**src/rtl/axi_mst_initiator.sv**
```systemverilog
// +----------------------------------------------------------------------------+
// | axi_mst_initiator                                                          |
// | AXI3-style master traffic initiator: command port in, AW/W/AR out, B/R     |
// | sunk with outstanding tracking, completion counters and a sticky error.    |
// | Optional: AXI_MST_RLAST_CHK_EN adds in-order rid / rlast position checking.|
// | Revision: 1.0 - initial release                                            |
// +----------------------------------------------------------------------------+
`default_nettype none

module axi_mst_initiator #(
  parameter int          AXI_ADDR_W   = 32,
  parameter int          AXI_ID_W     = 4,
  parameter int          AXI_DATA_W   = 32,
  parameter int          MST_OSTD_NUM = 4,
  parameter logic [31:0] WDATA_SEED   = 32'h1
) (
  input  logic                    aclk,
  input  logic                    aresetn,
  input  logic                    srst,
  // command port
  input  logic                    cmd_valid,
  output logic                    cmd_ready,
  input  logic                    cmd_write,
  input  logic [AXI_ADDR_W-1:0]   cmd_addr,
  input  logic [3:0]              cmd_len,
  input  logic [AXI_ID_W-1:0]     cmd_id,
  // write address
  output logic                    awvalid,
  input  logic                    awready,
  output logic [AXI_ADDR_W-1:0]   awaddr,
  output logic [3:0]              awlen,
  output logic [AXI_ID_W-1:0]     awid,
  output logic [2:0]              awsize,
  output logic [1:0]              awburst,
  // write data
  output logic                    wvalid,
  input  logic                    wready,
  output logic [AXI_ID_W-1:0]     wid,
  output logic [AXI_DATA_W-1:0]   wdata,
  output logic [AXI_DATA_W/8-1:0] wstrb,
  output logic                    wlast,
  // write response
  input  logic                    bvalid,
  output logic                    bready,
  input  logic [AXI_ID_W-1:0]     bid,
  input  logic [1:0]              bresp,
  // read address
  output logic                    arvalid,
  input  logic                    arready,
  output logic [AXI_ADDR_W-1:0]   araddr,
  output logic [3:0]              arlen,
  output logic [AXI_ID_W-1:0]     arid,
  output logic [2:0]              arsize,
  output logic [1:0]              arburst,
  // read data
  input  logic                    rvalid,
  output logic                    rready,
  input  logic [AXI_ID_W-1:0]     rid,
  input  logic [AXI_DATA_W-1:0]   rdata,
  input  logic [1:0]              rresp,
  input  logic                    rlast,
  // status
  output logic [15:0]             wr_done_cnt,
  output logic [15:0]             rd_done_cnt,
  output logic                    err
);

  localparam int                  c_LOG_N     = $clog2(MST_OSTD_NUM);
  localparam int                  c_OSTD_W    = c_LOG_N + 1;
  localparam logic [c_OSTD_W-1:0] c_OSTD_MAX  = c_OSTD_W'(MST_OSTD_NUM);
  localparam logic [c_OSTD_W-1:0] c_OSTD_ONE  = c_OSTD_W'(1);
  localparam logic [2:0]          c_AXSIZE    = 3'($clog2(AXI_DATA_W / 8));
  localparam logic [1:0]          c_BURST_INC = 2'b01;
  localparam int                  c_REP       = (AXI_DATA_W + 31) / 32;

  // Galois form of x^32+x^22+x^2+x+1, shifting towards bit 0
  function automatic logic [31:0] f_lfsr_next(input logic [31:0] s);
    return {1'b0, s[31:1]} ^ (s[0] ? 32'h8020_0003 : 32'h0);
  endfunction

  logic                  r_awvalid, r_arvalid, r_resp_rdy, r_err;
  logic [AXI_ADDR_W-1:0] r_awaddr, r_araddr;
  logic [3:0]            r_awlen, r_arlen;
  logic [AXI_ID_W-1:0]   r_awid, r_arid;
  logic [c_OSTD_W-1:0]   r_wr_ostd, r_rd_ostd, w_wr_ostd_nxt, w_rd_ostd_nxt;
  logic [15:0]           r_wr_done, r_rd_done;
  logic [31:0]           r_lfsr;
  logic [c_REP*32-1:0]   w_wdata_rep;

  logic w_wr_acc, w_rd_acc, w_aw_hs, w_w_hs, w_b_hs, w_ar_hs, w_r_hs, w_rl_hs;
  logic w_err_set, w_rchk_err;

  // W burst FIFO
  logic [3:0]            r_wf_len [MST_OSTD_NUM];
  logic [AXI_ID_W-1:0]   r_wf_id  [MST_OSTD_NUM];
  logic [c_OSTD_W-1:0]   r_wf_wp, r_wf_rp;
  logic [3:0]            r_wbeat, w_wf_head_len;
  logic                  w_wf_empty, w_wf_full, w_wf_push, w_wf_pop, w_wvalid, w_wlast;

  assign cmd_ready = cmd_write ? (!r_awvalid && (r_wr_ostd < c_OSTD_MAX))
                               : (!r_arvalid && (r_rd_ostd < c_OSTD_MAX));

  assign w_wr_acc = cmd_valid && cmd_ready && cmd_write;
  assign w_rd_acc = cmd_valid && cmd_ready && !cmd_write;
  assign w_aw_hs  = r_awvalid && awready;
  assign w_ar_hs  = r_arvalid && arready;
  assign w_w_hs   = w_wvalid && wready;
  assign w_b_hs   = bvalid && r_resp_rdy;
  assign w_r_hs   = rvalid && r_resp_rdy;
  assign w_rl_hs  = w_r_hs && rlast;

  assign awvalid = r_awvalid;
  assign awaddr  = r_awaddr;
  assign awlen   = r_awlen;
  assign awid    = r_awid;
  assign awsize  = c_AXSIZE;
  assign awburst = c_BURST_INC;
  assign arvalid = r_arvalid;
  assign araddr  = r_araddr;
  assign arlen   = r_arlen;
  assign arid    = r_arid;
  assign arsize  = c_AXSIZE;
  assign arburst = c_BURST_INC;
  assign bready  = r_resp_rdy;
  assign rready  = r_resp_rdy;
  assign wr_done_cnt = r_wr_done;
  assign rd_done_cnt = r_rd_done;
  assign err     = r_err;

  // Payload only changes on accept, which is blocked while the valid is up
  always_ff @(posedge aclk or negedge aresetn) begin
    if (!aresetn) begin
      r_awaddr <= '0;
      r_awlen  <= '0;
      r_awid   <= '0;
      r_araddr <= '0;
      r_arlen  <= '0;
      r_arid   <= '0;
    end else begin
      if (w_wr_acc) begin
        r_awaddr <= cmd_addr;
        r_awlen  <= cmd_len;
        r_awid   <= cmd_id;
      end
      if (w_rd_acc) begin
        r_araddr <= cmd_addr;
        r_arlen  <= cmd_len;
        r_arid   <= cmd_id;
      end
    end
  end

  always_comb begin
    w_wr_ostd_nxt = r_wr_ostd;
    w_rd_ostd_nxt = r_rd_ostd;
    if (w_wr_acc && !w_b_hs) begin
      w_wr_ostd_nxt = r_wr_ostd + c_OSTD_ONE;
    end else if (!w_wr_acc && w_b_hs && (r_wr_ostd != '0)) begin
      w_wr_ostd_nxt = r_wr_ostd - c_OSTD_ONE;
    end
    if (w_rd_acc && !w_rl_hs) begin
      w_rd_ostd_nxt = r_rd_ostd + c_OSTD_ONE;
    end else if (!w_rd_acc && w_rl_hs && (r_rd_ostd != '0)) begin
      w_rd_ostd_nxt = r_rd_ostd - c_OSTD_ONE;
    end
  end

  assign w_err_set = (w_b_hs && ((bresp != 2'b00) || (r_wr_ostd == '0)))
                  || (w_r_hs && (rresp != 2'b00))
                  || (w_rl_hs && (r_rd_ostd == '0))
                  || w_rchk_err;

  always_ff @(posedge aclk or negedge aresetn) begin
    if (!aresetn) begin
      r_awvalid  <= 1'b0;
      r_arvalid  <= 1'b0;
      r_resp_rdy <= 1'b0;
      r_wr_ostd  <= '0;
      r_rd_ostd  <= '0;
      r_wr_done  <= '0;
      r_rd_done  <= '0;
      r_err      <= 1'b0;
    end else if (srst) begin
      r_awvalid  <= 1'b0;
      r_arvalid  <= 1'b0;
      r_resp_rdy <= 1'b0;
      r_wr_ostd  <= '0;
      r_rd_ostd  <= '0;
      r_wr_done  <= '0;
      r_rd_done  <= '0;
      r_err      <= 1'b0;
    end else begin
      r_resp_rdy <= 1'b1;
      if (w_wr_acc) begin
        r_awvalid <= 1'b1;
      end else if (w_aw_hs) begin
        r_awvalid <= 1'b0;
      end
      if (w_rd_acc) begin
        r_arvalid <= 1'b1;
      end else if (w_ar_hs) begin
        r_arvalid <= 1'b0;
      end
      r_wr_ostd <= w_wr_ostd_nxt;
      r_rd_ostd <= w_rd_ostd_nxt;
      if (w_b_hs) begin
        r_wr_done <= r_wr_done + 16'd1;
      end
      if (w_rl_hs) begin
        r_rd_done <= r_rd_done + 16'd1;
      end
      if (w_err_set) begin
        r_err <= 1'b1;
      end
    end
  end

  assign w_wf_empty    = (r_wf_wp == r_wf_rp);
  assign w_wf_full     = (r_wf_wp[c_LOG_N-1:0] == r_wf_rp[c_LOG_N-1:0])
                      && (r_wf_wp[c_LOG_N] != r_wf_rp[c_LOG_N]);
  assign w_wf_push     = w_aw_hs && !w_wf_full;
  assign w_wf_head_len = r_wf_len[r_wf_rp[c_LOG_N-1:0]];
  assign w_wvalid      = !w_wf_empty;
  assign w_wlast       = w_wvalid && (r_wbeat == w_wf_head_len);
  assign w_wf_pop      = w_w_hs && w_wlast;

  assign wvalid = w_wvalid;
  assign wlast  = w_wlast;
  assign wid    = r_wf_id[r_wf_rp[c_LOG_N-1:0]];
  assign wstrb  = '1;

  always_ff @(posedge aclk) begin
    if (w_wf_push) begin
      r_wf_len[r_wf_wp[c_LOG_N-1:0]] <= r_awlen;
      r_wf_id[r_wf_wp[c_LOG_N-1:0]]  <= r_awid;
    end
  end

  always_ff @(posedge aclk or negedge aresetn) begin
    if (!aresetn) begin
      r_wf_wp <= '0;
      r_wf_rp <= '0;
      r_wbeat <= '0;
      r_lfsr  <= WDATA_SEED;
    end else if (srst) begin
      r_wf_wp <= '0;
      r_wf_rp <= '0;
      r_wbeat <= '0;
      r_lfsr  <= WDATA_SEED;
    end else begin
      if (w_wf_push) begin
        r_wf_wp <= r_wf_wp + c_OSTD_ONE;
      end
      if (w_wf_pop) begin
        r_wf_rp <= r_wf_rp + c_OSTD_ONE;
      end
      if (w_w_hs) begin
        r_wbeat <= w_wlast ? 4'd0 : r_wbeat + 4'd1;
        r_lfsr  <= f_lfsr_next(r_lfsr);
      end
    end
  end

  // Wider data buses repeat the 32-bit pattern across lanes
  assign w_wdata_rep = {c_REP{r_lfsr}};
  assign wdata       = w_wdata_rep[AXI_DATA_W-1:0];

`ifdef AXI_MST_RLAST_CHK_EN
  logic [3:0]          r_af_len [MST_OSTD_NUM];
  logic [AXI_ID_W-1:0] r_af_id  [MST_OSTD_NUM];
  logic [c_OSTD_W-1:0] r_af_wp, r_af_rp;
  logic [3:0]          r_rbeat, w_af_head_len;
  logic [AXI_ID_W-1:0] w_af_head_id;
  logic                w_af_empty, w_af_full, w_af_push, w_af_pop;
  logic                w_unused;

  assign w_af_empty    = (r_af_wp == r_af_rp);
  assign w_af_full     = (r_af_wp[c_LOG_N-1:0] == r_af_rp[c_LOG_N-1:0])
                      && (r_af_wp[c_LOG_N] != r_af_rp[c_LOG_N]);
  assign w_af_push     = w_ar_hs && !w_af_full;
  assign w_af_pop      = w_rl_hs && !w_af_empty;
  assign w_af_head_len = r_af_len[r_af_rp[c_LOG_N-1:0]];
  assign w_af_head_id  = r_af_id[r_af_rp[c_LOG_N-1:0]];

  // Responses are in order and non-interleaved, so the head describes every beat
  assign w_rchk_err = w_r_hs && (w_af_empty
                              || (rid != w_af_head_id)
                              || (rlast && (r_rbeat != w_af_head_len))
                              || (!rlast && (r_rbeat == w_af_head_len)));

  always_ff @(posedge aclk) begin
    if (w_af_push) begin
      r_af_len[r_af_wp[c_LOG_N-1:0]] <= r_arlen;
      r_af_id[r_af_wp[c_LOG_N-1:0]]  <= r_arid;
    end
  end

  always_ff @(posedge aclk or negedge aresetn) begin
    if (!aresetn) begin
      r_af_wp <= '0;
      r_af_rp <= '0;
      r_rbeat <= '0;
    end else if (srst) begin
      r_af_wp <= '0;
      r_af_rp <= '0;
      r_rbeat <= '0;
    end else begin
      if (w_af_push) begin
        r_af_wp <= r_af_wp + c_OSTD_ONE;
      end
      if (w_af_pop) begin
        r_af_rp <= r_af_rp + c_OSTD_ONE;
      end
      if (w_r_hs) begin
        r_rbeat <= rlast ? 4'd0 : r_rbeat + 4'd1;
      end
    end
  end

  assign w_unused = ^{rdata, bid};
`else
  logic w_unused;

  assign w_rchk_err = 1'b0;
  assign w_unused   = ^{rid, rdata, bid};
`endif

endmodule

`default_nettype wire

```
**config.mk**
```make
export PLATFORM = asap7
export DESIGN_NAME = axi_mst_initiator
export DESIGN_NICKNAME = d
export VERILOG_FILES = /design/src/rtl/axi_mst_initiator.sv
export SDC_FILE = /design/constraint.sdc
export NUM_CORES = 1
export LEC_CHECK = 0
export BUFFER_PORTS_ARGS = -buffer_cell BUFx4_ASAP7_75t_R
export CORE_ASPECT_RATIO = 0.9
export CORE_MARGIN = 2.5
export CORE_UTILIZATION = 55
export CORNER = TC
export DETAILED_ROUTE_END_ITERATION = 16
export GPL_TIMING_DRIVEN = 0
export PLACE_DENSITY = 0.88
export SYNTH_ARGS = -nofsm -noshare
export SYNTH_HDL_FRONTEND = slang
export SYNTH_SLANG_ARGS = --single-unit
```
**constraint.sdc**
```tcl
# times in ps, capacitances in fF
create_clock -name aclk -period 600 [get_ports aclk]
set_input_delay 90 -clock aclk [delete_from_list [all_inputs] [get_ports aclk]]
set_output_delay 90 -clock aclk [all_outputs]
set_load 0.5 [all_outputs]
```
==> metrics.txt, run 1 <==
Static Leak=0.146 uW; CTS tree=done; 1st-pass router iterations=4; measured slew at the worst slew-check pin=about 110 ps; Final Instance Count excl. Fillers=between 1500 and 2000; Buffers on Ports=209; PwrDens=7600 nW/um^2; Fin Setup TNS=0 ps; via count=10100; PostCTS Resize Cnt=0; post-CTS setup buffers=0; clk sinks=196; FP Rows=54; hold buffers post-CTS=0; drt drc=0; pin count of the biggest net entering global routing=74; worst-skew pair later-pin latency=about 87 ps; Design Area, Final=177 sq um; max_cap viols=0; dpl cells=roughly 1500; CTS Buf Count=17; HP Class=in2async; relative slew slack=0.668; gr usage total=0.0905; period utilisation layout=0.810; crit start category=flip-flop; Max Fanout on Critical Path=10; worst path required time=around 510 ps; top-level I/O count=265; Setup-failing EPs final=0; Clock Skew=slightly above 7 ps; Hold Slack=6.20 ps; # nets final=around 1500; die footprint=434 sq um; vias per cell=between 6 and 7; core footprint=242 sq um; gr ovfl total=0; sequential area share after synthesis=0.519; Starting Density=0.569; clk slew on worst S/H paths=22 ps; Post-DP Area=around 170 sq um; DP Wirelength=2.58 mm; Synth Area per Inst=0.140 sq um; FF+latch count, synth=196; RSZ-0062 raised after global routing=false; Slew Viols, Final=0; antenna fix cells=0; final hold vios=0; drt wl/cell=2.20 microns; Yosys cell types=37; crit path time final=486 ps; M2 wire length=between 1 and 1.5 mm; antenna-violating nets left=0; critical path arrival=396 ps; layout cell share with drive strength beyond 1=0.373; final WL=3.32 mm; Setup Crit Path Kind=reg2out; DIE HEIGHT=20.0 microns; WL M4=554 microns; GPL Wtd Cong=0.535; Area Growth Syn to Fin=28.5%; status=finished, final reports clean; Synthesis Warnings=1; Mapped Cells=between 900 and 1000; Worst Setup End Kind=primary output; Max IR drop VDD=3.27 mV; Die Span X=21.7 microns; 1st-iter DRT viols=215; Root Buffer Master=BUFx4; vias in the first global route=9144; Max Freq=2.06 GHz; Post-Syn Area=138 sq um; Longest Clk Path Bufs=2; first-pass GRT wire length=5.07 mm; DR WL M3=about 1.5 mm; H-tree depth=4
-- routing by layer --
metal	global-route usage	vias up	share of wire
M4	0.0566	138	0.17
M1	-	3729	-
M6	0	0	0
M3	0.168	813	0.45
M7	0	-	0
M5	0.0310	0	0.052
M2	0.192	5406	0.33
-- path summary, 6_finish.rpt --
kind                       slack (ps)  cells past startpoint             end          from
hold reg to reg                    61                      1    r_wr_ostd[1]  r_wr_ostd[1]
hold / removal                      6                      1  rd_done_cnt[6]       aresetn
max in group asynchronous         468                      2         awid[3]       aresetn
setup reg to reg                  247                      8      r_wf_wp[2]    r_wf_rp[0]
setup / recovery                  114                      9           wlast    r_wf_rp[0]
min in group aclk                  29                      2      awaddr[31]  cmd_addr[31]
-- synthesized netlist by cell type --
cell         instances  area (sq um)
BUFx2               56          4.08
AO21x1             115          10.1
BUFx3                6         0.525
AND4x1               2         0.204
XNOR2x2             16          2.57
NOR2x1              50          4.37
BUFx6f               3         0.437
INVx1              184          8.05
OAI21x1             16          1.87
OA21x2              44          4.49
AND3x1              32          2.80
BUFx4f               2         0.233
FAx1                 2         0.408
NOR3x1               3         0.481
OA31x2               4         0.875
AO211x2              1         0.233
OA211x2             44          5.13
XNOR2x1              2         0.350
OR3x1               27          2.36
OR4x1                7         0.714
INVx2                1        0.0583
AO31x2               1         0.233
TIELOx1              1        0.0437
AOI211x1             3         0.525
AND2x2              57          4.99
OAI22x1              1         0.146
NAND2x1             52          4.55
DFFHQNx1            32          9.33
AND5x1               2         0.233
DFFASRHQNx1        164          62.2
AND2x4               1         0.146
OR5x1                5         0.583
XOR2x2               4         0.642
TIEHIx1              1        0.0437
AOI21x1              3         0.350
OR2x2               40          3.50
AO32x1               1         0.117
-- worst max-delay path, stage by stage, from the launching register on --
cell         delay, ps
DFFASRHQNx1         59
BUFx4f              28
INVx2               13
BUFx4f              24
OA211x2             44
OA21x2              29
NOR3x1              21
AND4x1              34
BUFx3               25
BUFx4               27
-- kinds of logic after synthesis --
family	Yosys count	share of synthesized area
DFF	196	0.519
buffers and inverters	252	0.0971
adders and majority gates	2	0.00296
and+or+nand+nor	278	0.181
xor gates and xnor gates	22	0.0258
AOI/OAI and AO/OA	233	0.174
other	2	0.000634
-- through the flow --
stage	power (uW)	worst slack, ps	utilization
floorplan	825	252	-
global placement	1040	210	0.701
detailed placement	1050	209	0.705
CTS	1360	114	0.731
global route	1400	102	0.731
finish	1350	114	0.731
-- final cells by class --
class                      instances  area, sq um
buffer                            67         5.28
clock buffer                      21         4.07
clock inverter                    11         2.14
fill                            1164         65.3
inverter                         185         8.11
multi-input combinational        535         52.9
sequential                       196         71.5
tap                              108         3.15
tie                              178         7.79
timing repair buffer             211         22.2
-- sequential cells by signal, summed over array words and instances (netlist names), 4 cells and up --
signal       count
araddr          32
awaddr          32
wdata           32
r_wf_id         16
r_wf_len        16
rd_done_cnt     16
wr_done_cnt     16
arid             4
arlen            4
awid             4
awlen            4
r_wbeat          4
-- cell usage in the layout (no fill, tap or decap), types with 4 or more instances in the layout --
cell type,count
AND2x2,57
AND3x1,32
AO21x1,115
BUFx10,16
BUFx2,56
BUFx3,6
BUFx4,209
BUFx8,4
DFFASRHQNx1,164
DFFHQNx1,32
INVx1,184
NAND2x1,52
NOR2x1,50
OA211x2,44
OA21x2,44
OA31x2,4
OAI21x1,16
OR2x2,40
OR3x1,27
OR4x1,7
OR5x1,5
TIEHIx1,172
TIELOx1,6
XNOR2x2,16
XOR2x2,4
-- power by group --
part,total (uW),internal (uW),switching [uW]
logic,517,301,215
clock network,309,152,157
registers,522,464,57.9
(Power assumes the default switching activity.)
==> run 2, diff against run 1 <==
- ABC_AREA: default -> 1
- clock period: 600 -> 480 ps (I/O delays scaled with it)
==> metrics.txt, run 2 <==
status=finished, final reports clean; Post-Syn Area=roughly 140 sq um; xor/xnor share of the synthesized area=0.0161; post-synth top area cell=DFFASRHQNx1; CP Buf/Inv Count=3; Root Buffer Master=BUFx4; PostCTS Resize Cnt=0; die footprint=447 sq um; period utilisation layout=0.890; first-pass GRT wire length=5.56 mm; Longest Clk Path Bufs=2; commonest cells in the netlist=199 x INVx1, 164 x DFFASRHQNx1, 145 x AO21x1; Final Instance Count excl. Fillers=1573; RSZ-0062 raised after global routing=false; final WL=between 3 and 4 mm; max_cap viols=0; dpl cells=1540; most frequent cells in the layout=209 x BUFx4, 199 x INVx1, 172 x TIEHIx1, 164 x DFFASRHQNx1, 145 x AO21x1; sequential power share=0.350; layout cell share with drive strength beyond 1=0.264; 1st-iter DRT viols=265; via count=10700; Max Freq=between 2 and 2.5 GHz; M2 wire length=1.09 mm; Max Fanout on Critical Path=10; Static Leak=roughly 0.14 uW; H-tree depth=4; post-CTS setup buffers=0; vias per cell=between 6 and 7; worst path required time=408 ps; CP Depth=9; final hold vios=0; Worst Setup End Kind=primary output; Worst Reg-to-Reg Cells=8; Max IR drop VDD=about 3.6 mV; Hold Slack=8.15 ps; Cell Chain, Critical Path=BUFx12f -> BUFx3 -> OAI21x1 -> NOR2x1 -> OAI21x1 -> NAND2x1 -> NAND3x1 -> NOR2x1 -> BUFx4; relative slew slack=0.621; antenna fix cells=0; Compound-Gate Fraction of Synth Area=0.157; Area Growth Syn to Fin=27.5%; drt wl/cell=2.33 microns; CTS tree=done; GPL Wtd Cong=approximately 0.56; Total Power=between 1500 and 2000 uW; Die Span X=22.0 microns; DIE HEIGHT=20.3 microns; DR WL M3=1.79 mm; WL M4=625 microns; async set-or-reset flop fraction in the synthesized netlist=0.837; FF+latch count, synth=slightly below 200; Fin Setup TNS=0 ps; gr usage total=0.0986; clk sinks=between 150 and 200; crit start category=flip-flop; PwrDens=about 9500 nW/um^2; 1st-pass router iterations=4; commonest non-fill, non-tap cell in the layout=BUFx4; top-level I/O count=265; Simple-Gate Fraction of Synth Area=0.214; antenna-violating nets left=0; RR Endpoint=rd_done_cnt[13]; adder-cell area share of the yosys netlist=0.00285; pin count of the biggest net entering global routing=64; HP Class=in2async; crit path time final=427 ps; Worst path slowest cell=DFFASRHQNx1; Yosys cell types=42; sequential area share after synthesis=0.499; CTS Buf Count=17; DP Wirelength=approximately 2.9 mm; setup slack, reg-to-reg=roughly 160 ps; CP delay by family, top=buffers and inverters; Setup crit end=wlast; Setup Crit Path Kind=reg2out; clk slew on worst S/H paths=around 20 ps; critical path arrival=355 ps; core footprint=around 250 sq um; Synthesis Warnings=1; measured slew at the worst slew-check pin=between 100 and 150 ps; Pint=1100 uW; hold buffers post-CTS=1; Psw=626 uW; drt drc=0; Slew Viols, Final=0; Primary FF master, synth=DFFASRHQNx1; worst-skew pair later-pin latency=87 ps; combinational family with the most area after synthesis=simple AND/OR/NAND/NOR gates; Max stage delay on crit path=69 ps; Mapped Cells=1043; Buffers on Ports=209; # nets final=1547; top-area cell type share of the netlist area=0.434; Area contributors post-synth=DFFASRHQNx1 43%, AO21x1 8.9%, AND3x1 8.5%, DFFHQNx1 6.5%, INVx1 6.1%; Starting Density=0.569; FP Rows=55; Setup-failing EPs final=0; gr ovfl total=0; Comb power frac=0.431; Setup crit start=r_wf_rp[0]; vias in the first global route=10100; count leader, synth=INVx1; final core utilization=0.725; Synth Area per Inst=0.137 sq um; switching part of the total=0.363; Clock Skew=7.95 ps; reg2reg start=bready; clock share of power=0.219
==> run 2: cell count changes after synthesis, moves of 14 or more <==
cell     before  now
AO21x1      115  145
OR3x1        27   12
OA211x2      44    2
OA21x2       44   30
OR2x2        40    3
AND2x2       57   11
NAND3x1       0   14
AND3x1       32  139
NOR2x1       50   64
INVx1       184  199
==> run 2: area by class of cell <==
type                       count  area (sq um)
buffer                        69          6.68
clock buffer                  19          3.62
clock inverter                13          2.52
fill                        1277          69.3
inverter                     204          9.04
multi-input combinational    572          55.9
sequential                   196          71.5
tap                          110          3.21
tie                          178          7.79
timing repair buffer         212          22.3
==> run 2: how the worst min path moves through the flow <==
stage | slack [ps] | from | cells after the start | end
2_1_floorplan | 45 | aresetn | 0 | wdata[0]
3_3_place_gp | 57 | r_rd_ostd[0] | 1 | r_rd_ostd[0]
3_5_place_dp | 59 | r_rd_ostd[1] | 1 | r_rd_ostd[1]
4_1_cts | 9 | aresetn | 2 | rd_done_cnt[12]
5_1_grt | 4 | aresetn | 2 | rd_done_cnt[12]
6_report | 8 | aresetn | 2 | rd_done_cnt[12]
==> run 2: metrics by stage <==
step	area (sq um)	setup slack [ps]
final	182	53.0
after global routing	182	37.9
after CTS	182	51.0
after detailed placement	176	137
after global placement	175	141
after floorplan	151	187
==> run 2: logic make-up (layout without fill, tap and decap cells) <==
kind of cell / after synthesis / in the layout
AOI/OAI and AO/OA: 229 / 229
other: 2 / 178
adders and majority gates: 2 / 2
and+or+nand+nor: 327 / 327
xor gates and xnor gates: 14 / 14
buffers and inverters: 273 / 517
DFF: 196 / 196
==> run 2: power groups by stage <==
stage	clock network (uW)	logic [uW]	registers [uW]
floorplan	0	479	608
global placement	0	731	613
detailed placement	0	743	615
CTS	379	748	605
global route	394	782	610
finish	378	743	604
==> run 2: layer usage <==
| metal | up-vias | share of wire | track usage |
|---|---|---|---|
| M7 | - | 0 | 0 |
| M6 | 0 | 0 | 0 |
| M5 | 0 | 0.044 | 0.0270 |
| M4 | 146 | 0.17 | 0.0607 |
| M3 | 887 | 0.49 | 0.201 |
| M2 | 5750 | 0.30 | 0.194 |
| M1 | 3932 | - | - |
==> run 3, diff against run 2 <==
- clock period: 480 -> 540 ps (I/O delays scaled with it)
==> metrics.txt, run 3 (synthesized netlist as in run 2, its figures left out) <==
1st-iter DRT viols=between 200 and 300; relative slew slack=0.621; FP Rows=55; measured slew at the worst slew-check pin=121 ps; Root Buffer Master=BUFx4; first-pass GRT wire length=5.56 mm; CTS Buf Count=17; drt wl/cell=2.33 microns; vias in the first global route=between 10000 and 15000; Psw=between 500 and 600 uW; HP Class=in2async; final hold vios=0; Die Span X=22.0 microns; Comb power frac=0.431; Slew Viols, Final=0; Max Fanout on Critical Path=10; 1st-pass router iterations=4; Max IR drop VDD=3.16 mV; fill count=about 1300; worst-skew pair later-pin latency=87 ps; die footprint=around 450 sq um; Pint=977 uW; commonest non-fill, non-tap cell in the layout=BUFx4; Clock Skew=7.95 ps; Fin Setup TNS=0 ps; Static Leak=0.143 uW; CTS tree=done; clk sinks=196; DIE HEIGHT=20.3 microns; PwrDens=8400 nW/um^2; Max Freq=2.29 GHz; Setup-failing EPs final=0; most frequent cells in the layout=209 x BUFx4, 199 x INVx1, 172 x TIEHIx1, 164 x DFFASRHQNx1, 145 x AO21x1; drt drc=0; register area=71.5 sq um; antenna-violating nets left=0; area of the multi-input gates=55.9 sq um; status=finished, final reports clean; Worst Setup End Kind=primary output; gr ovfl total=0; Total Power=1530 uW; max_cap viols=0; top-level I/O count=265; layout cell share with drive strength beyond 1=0.264; period utilisation layout=0.808; GPL Wtd Cong=~0.56; DP Wirelength=~2.9 mm; core footprint=252 sq um; # nets final=1547; crit start category=flip-flop; Buffers on Ports=209; vias per cell=6.81; pin count of the biggest net entering global routing=64; Starting Density=0.569; Setup Crit Path Kind=reg2out; RSZ-0062 raised after global routing=false; clk slew on worst S/H paths=20 ps; Area Growth Syn to Fin=27.5%; H-tree depth=4; sequential power share=0.350; crit path time final=roughly 440 ps; antenna fix cells=0; final WL=3.67 mm; via count=10700; Longest Clk Path Bufs=2; worst path required time=approximately 460 ps; switching part of the total=0.363; critical path arrival=between 300 and 400 ps; gr usage total=0.0986; clock share of power=0.219
## run 3: cell counts in the layout (fill, tap and decap cells not counted)
Identical to the previous run, type by type.
## run 3: worst max-delay path, stage by stage, from the launching register on
cell and delay [ps]:
DFFASRHQNx1 69, BUFx12f 29, BUFx3 32, OAI21x1 21
NOR2x1 20, OAI21x1 17, NAND2x1 13, NAND3x1 23
NOR2x1 15, BUFx4 27
## run 3: routing by layer
layer,global-route usage,vias to the layer above,wire length [microns]
M1,-,3932,-
M2,0.194,5757,1090
M3,0.201,882,1790
M4,0.0607,146,626
M5,0.0267,0,160
M6,0,0,0
M7,0,-,0
## run 3: power groups by stage
stage / Sequential (uW) / Combinational, uW / Clock, uW
after CTS: 538 / 665 / 337
final: 537 / 661 / 336
after global placement: 545 / 650 / 0
after global routing: 542 / 695 / 350
after detailed placement: 547 / 660 / 0
after floorplan: 541 / 426 / 0
## run 3: per-stage QoR
stage,setup WS (ps),hold WS [ps],instances,cell area (sq um),utilization
final,104,17.2,1573,182,0.725
after global routing,88.9,12.7,1573,182,0.725
after CTS,102,2.96,1572,182,0.724
after detailed placement,188,58.7,1540,176,0.700
after global placement,192,57.4,1538,175,0.697
after floorplan,244,54.3,1219,151,-
## run 3: area by class of cell
type | count | area share
clock inverter | 13 | 0.0138
tap | 110 | 0.0176
multi-input combinational | 572 | 0.306
inverter | 204 | 0.0495
sequential | 196 | 0.392
clock buffer | 19 | 0.0198
buffer | 69 | 0.0366
timing repair buffer | 212 | 0.122
tie | 178 | 0.0427
## run 3: path summary, 6_finish.rpt
kind                               from         endpoint  slack (ps)  depth (start not counted)
hold / removal                  aresetn  rd_done_cnt[12]          17                          2
setup / recovery             r_wf_rp[0]            wlast         104                          9
max in group asynchronous       aresetn         wdata[0]         351                          4
setup reg to reg                 bready  rd_done_cnt[13]         220                          8
hold reg to reg            r_rd_ostd[1]     r_rd_ostd[1]          58                          1
min in group aclk               arready          arvalid          25                          3
## run 3: what timing repair did
action | in CTS | in global routing
hold endpoints to repair | 0 | 3
resized for setup | 0 | 0
hold buffers | 0 | 1
setup buffers | 0 | 0
endpoints found under the setup margin | 0 | 0
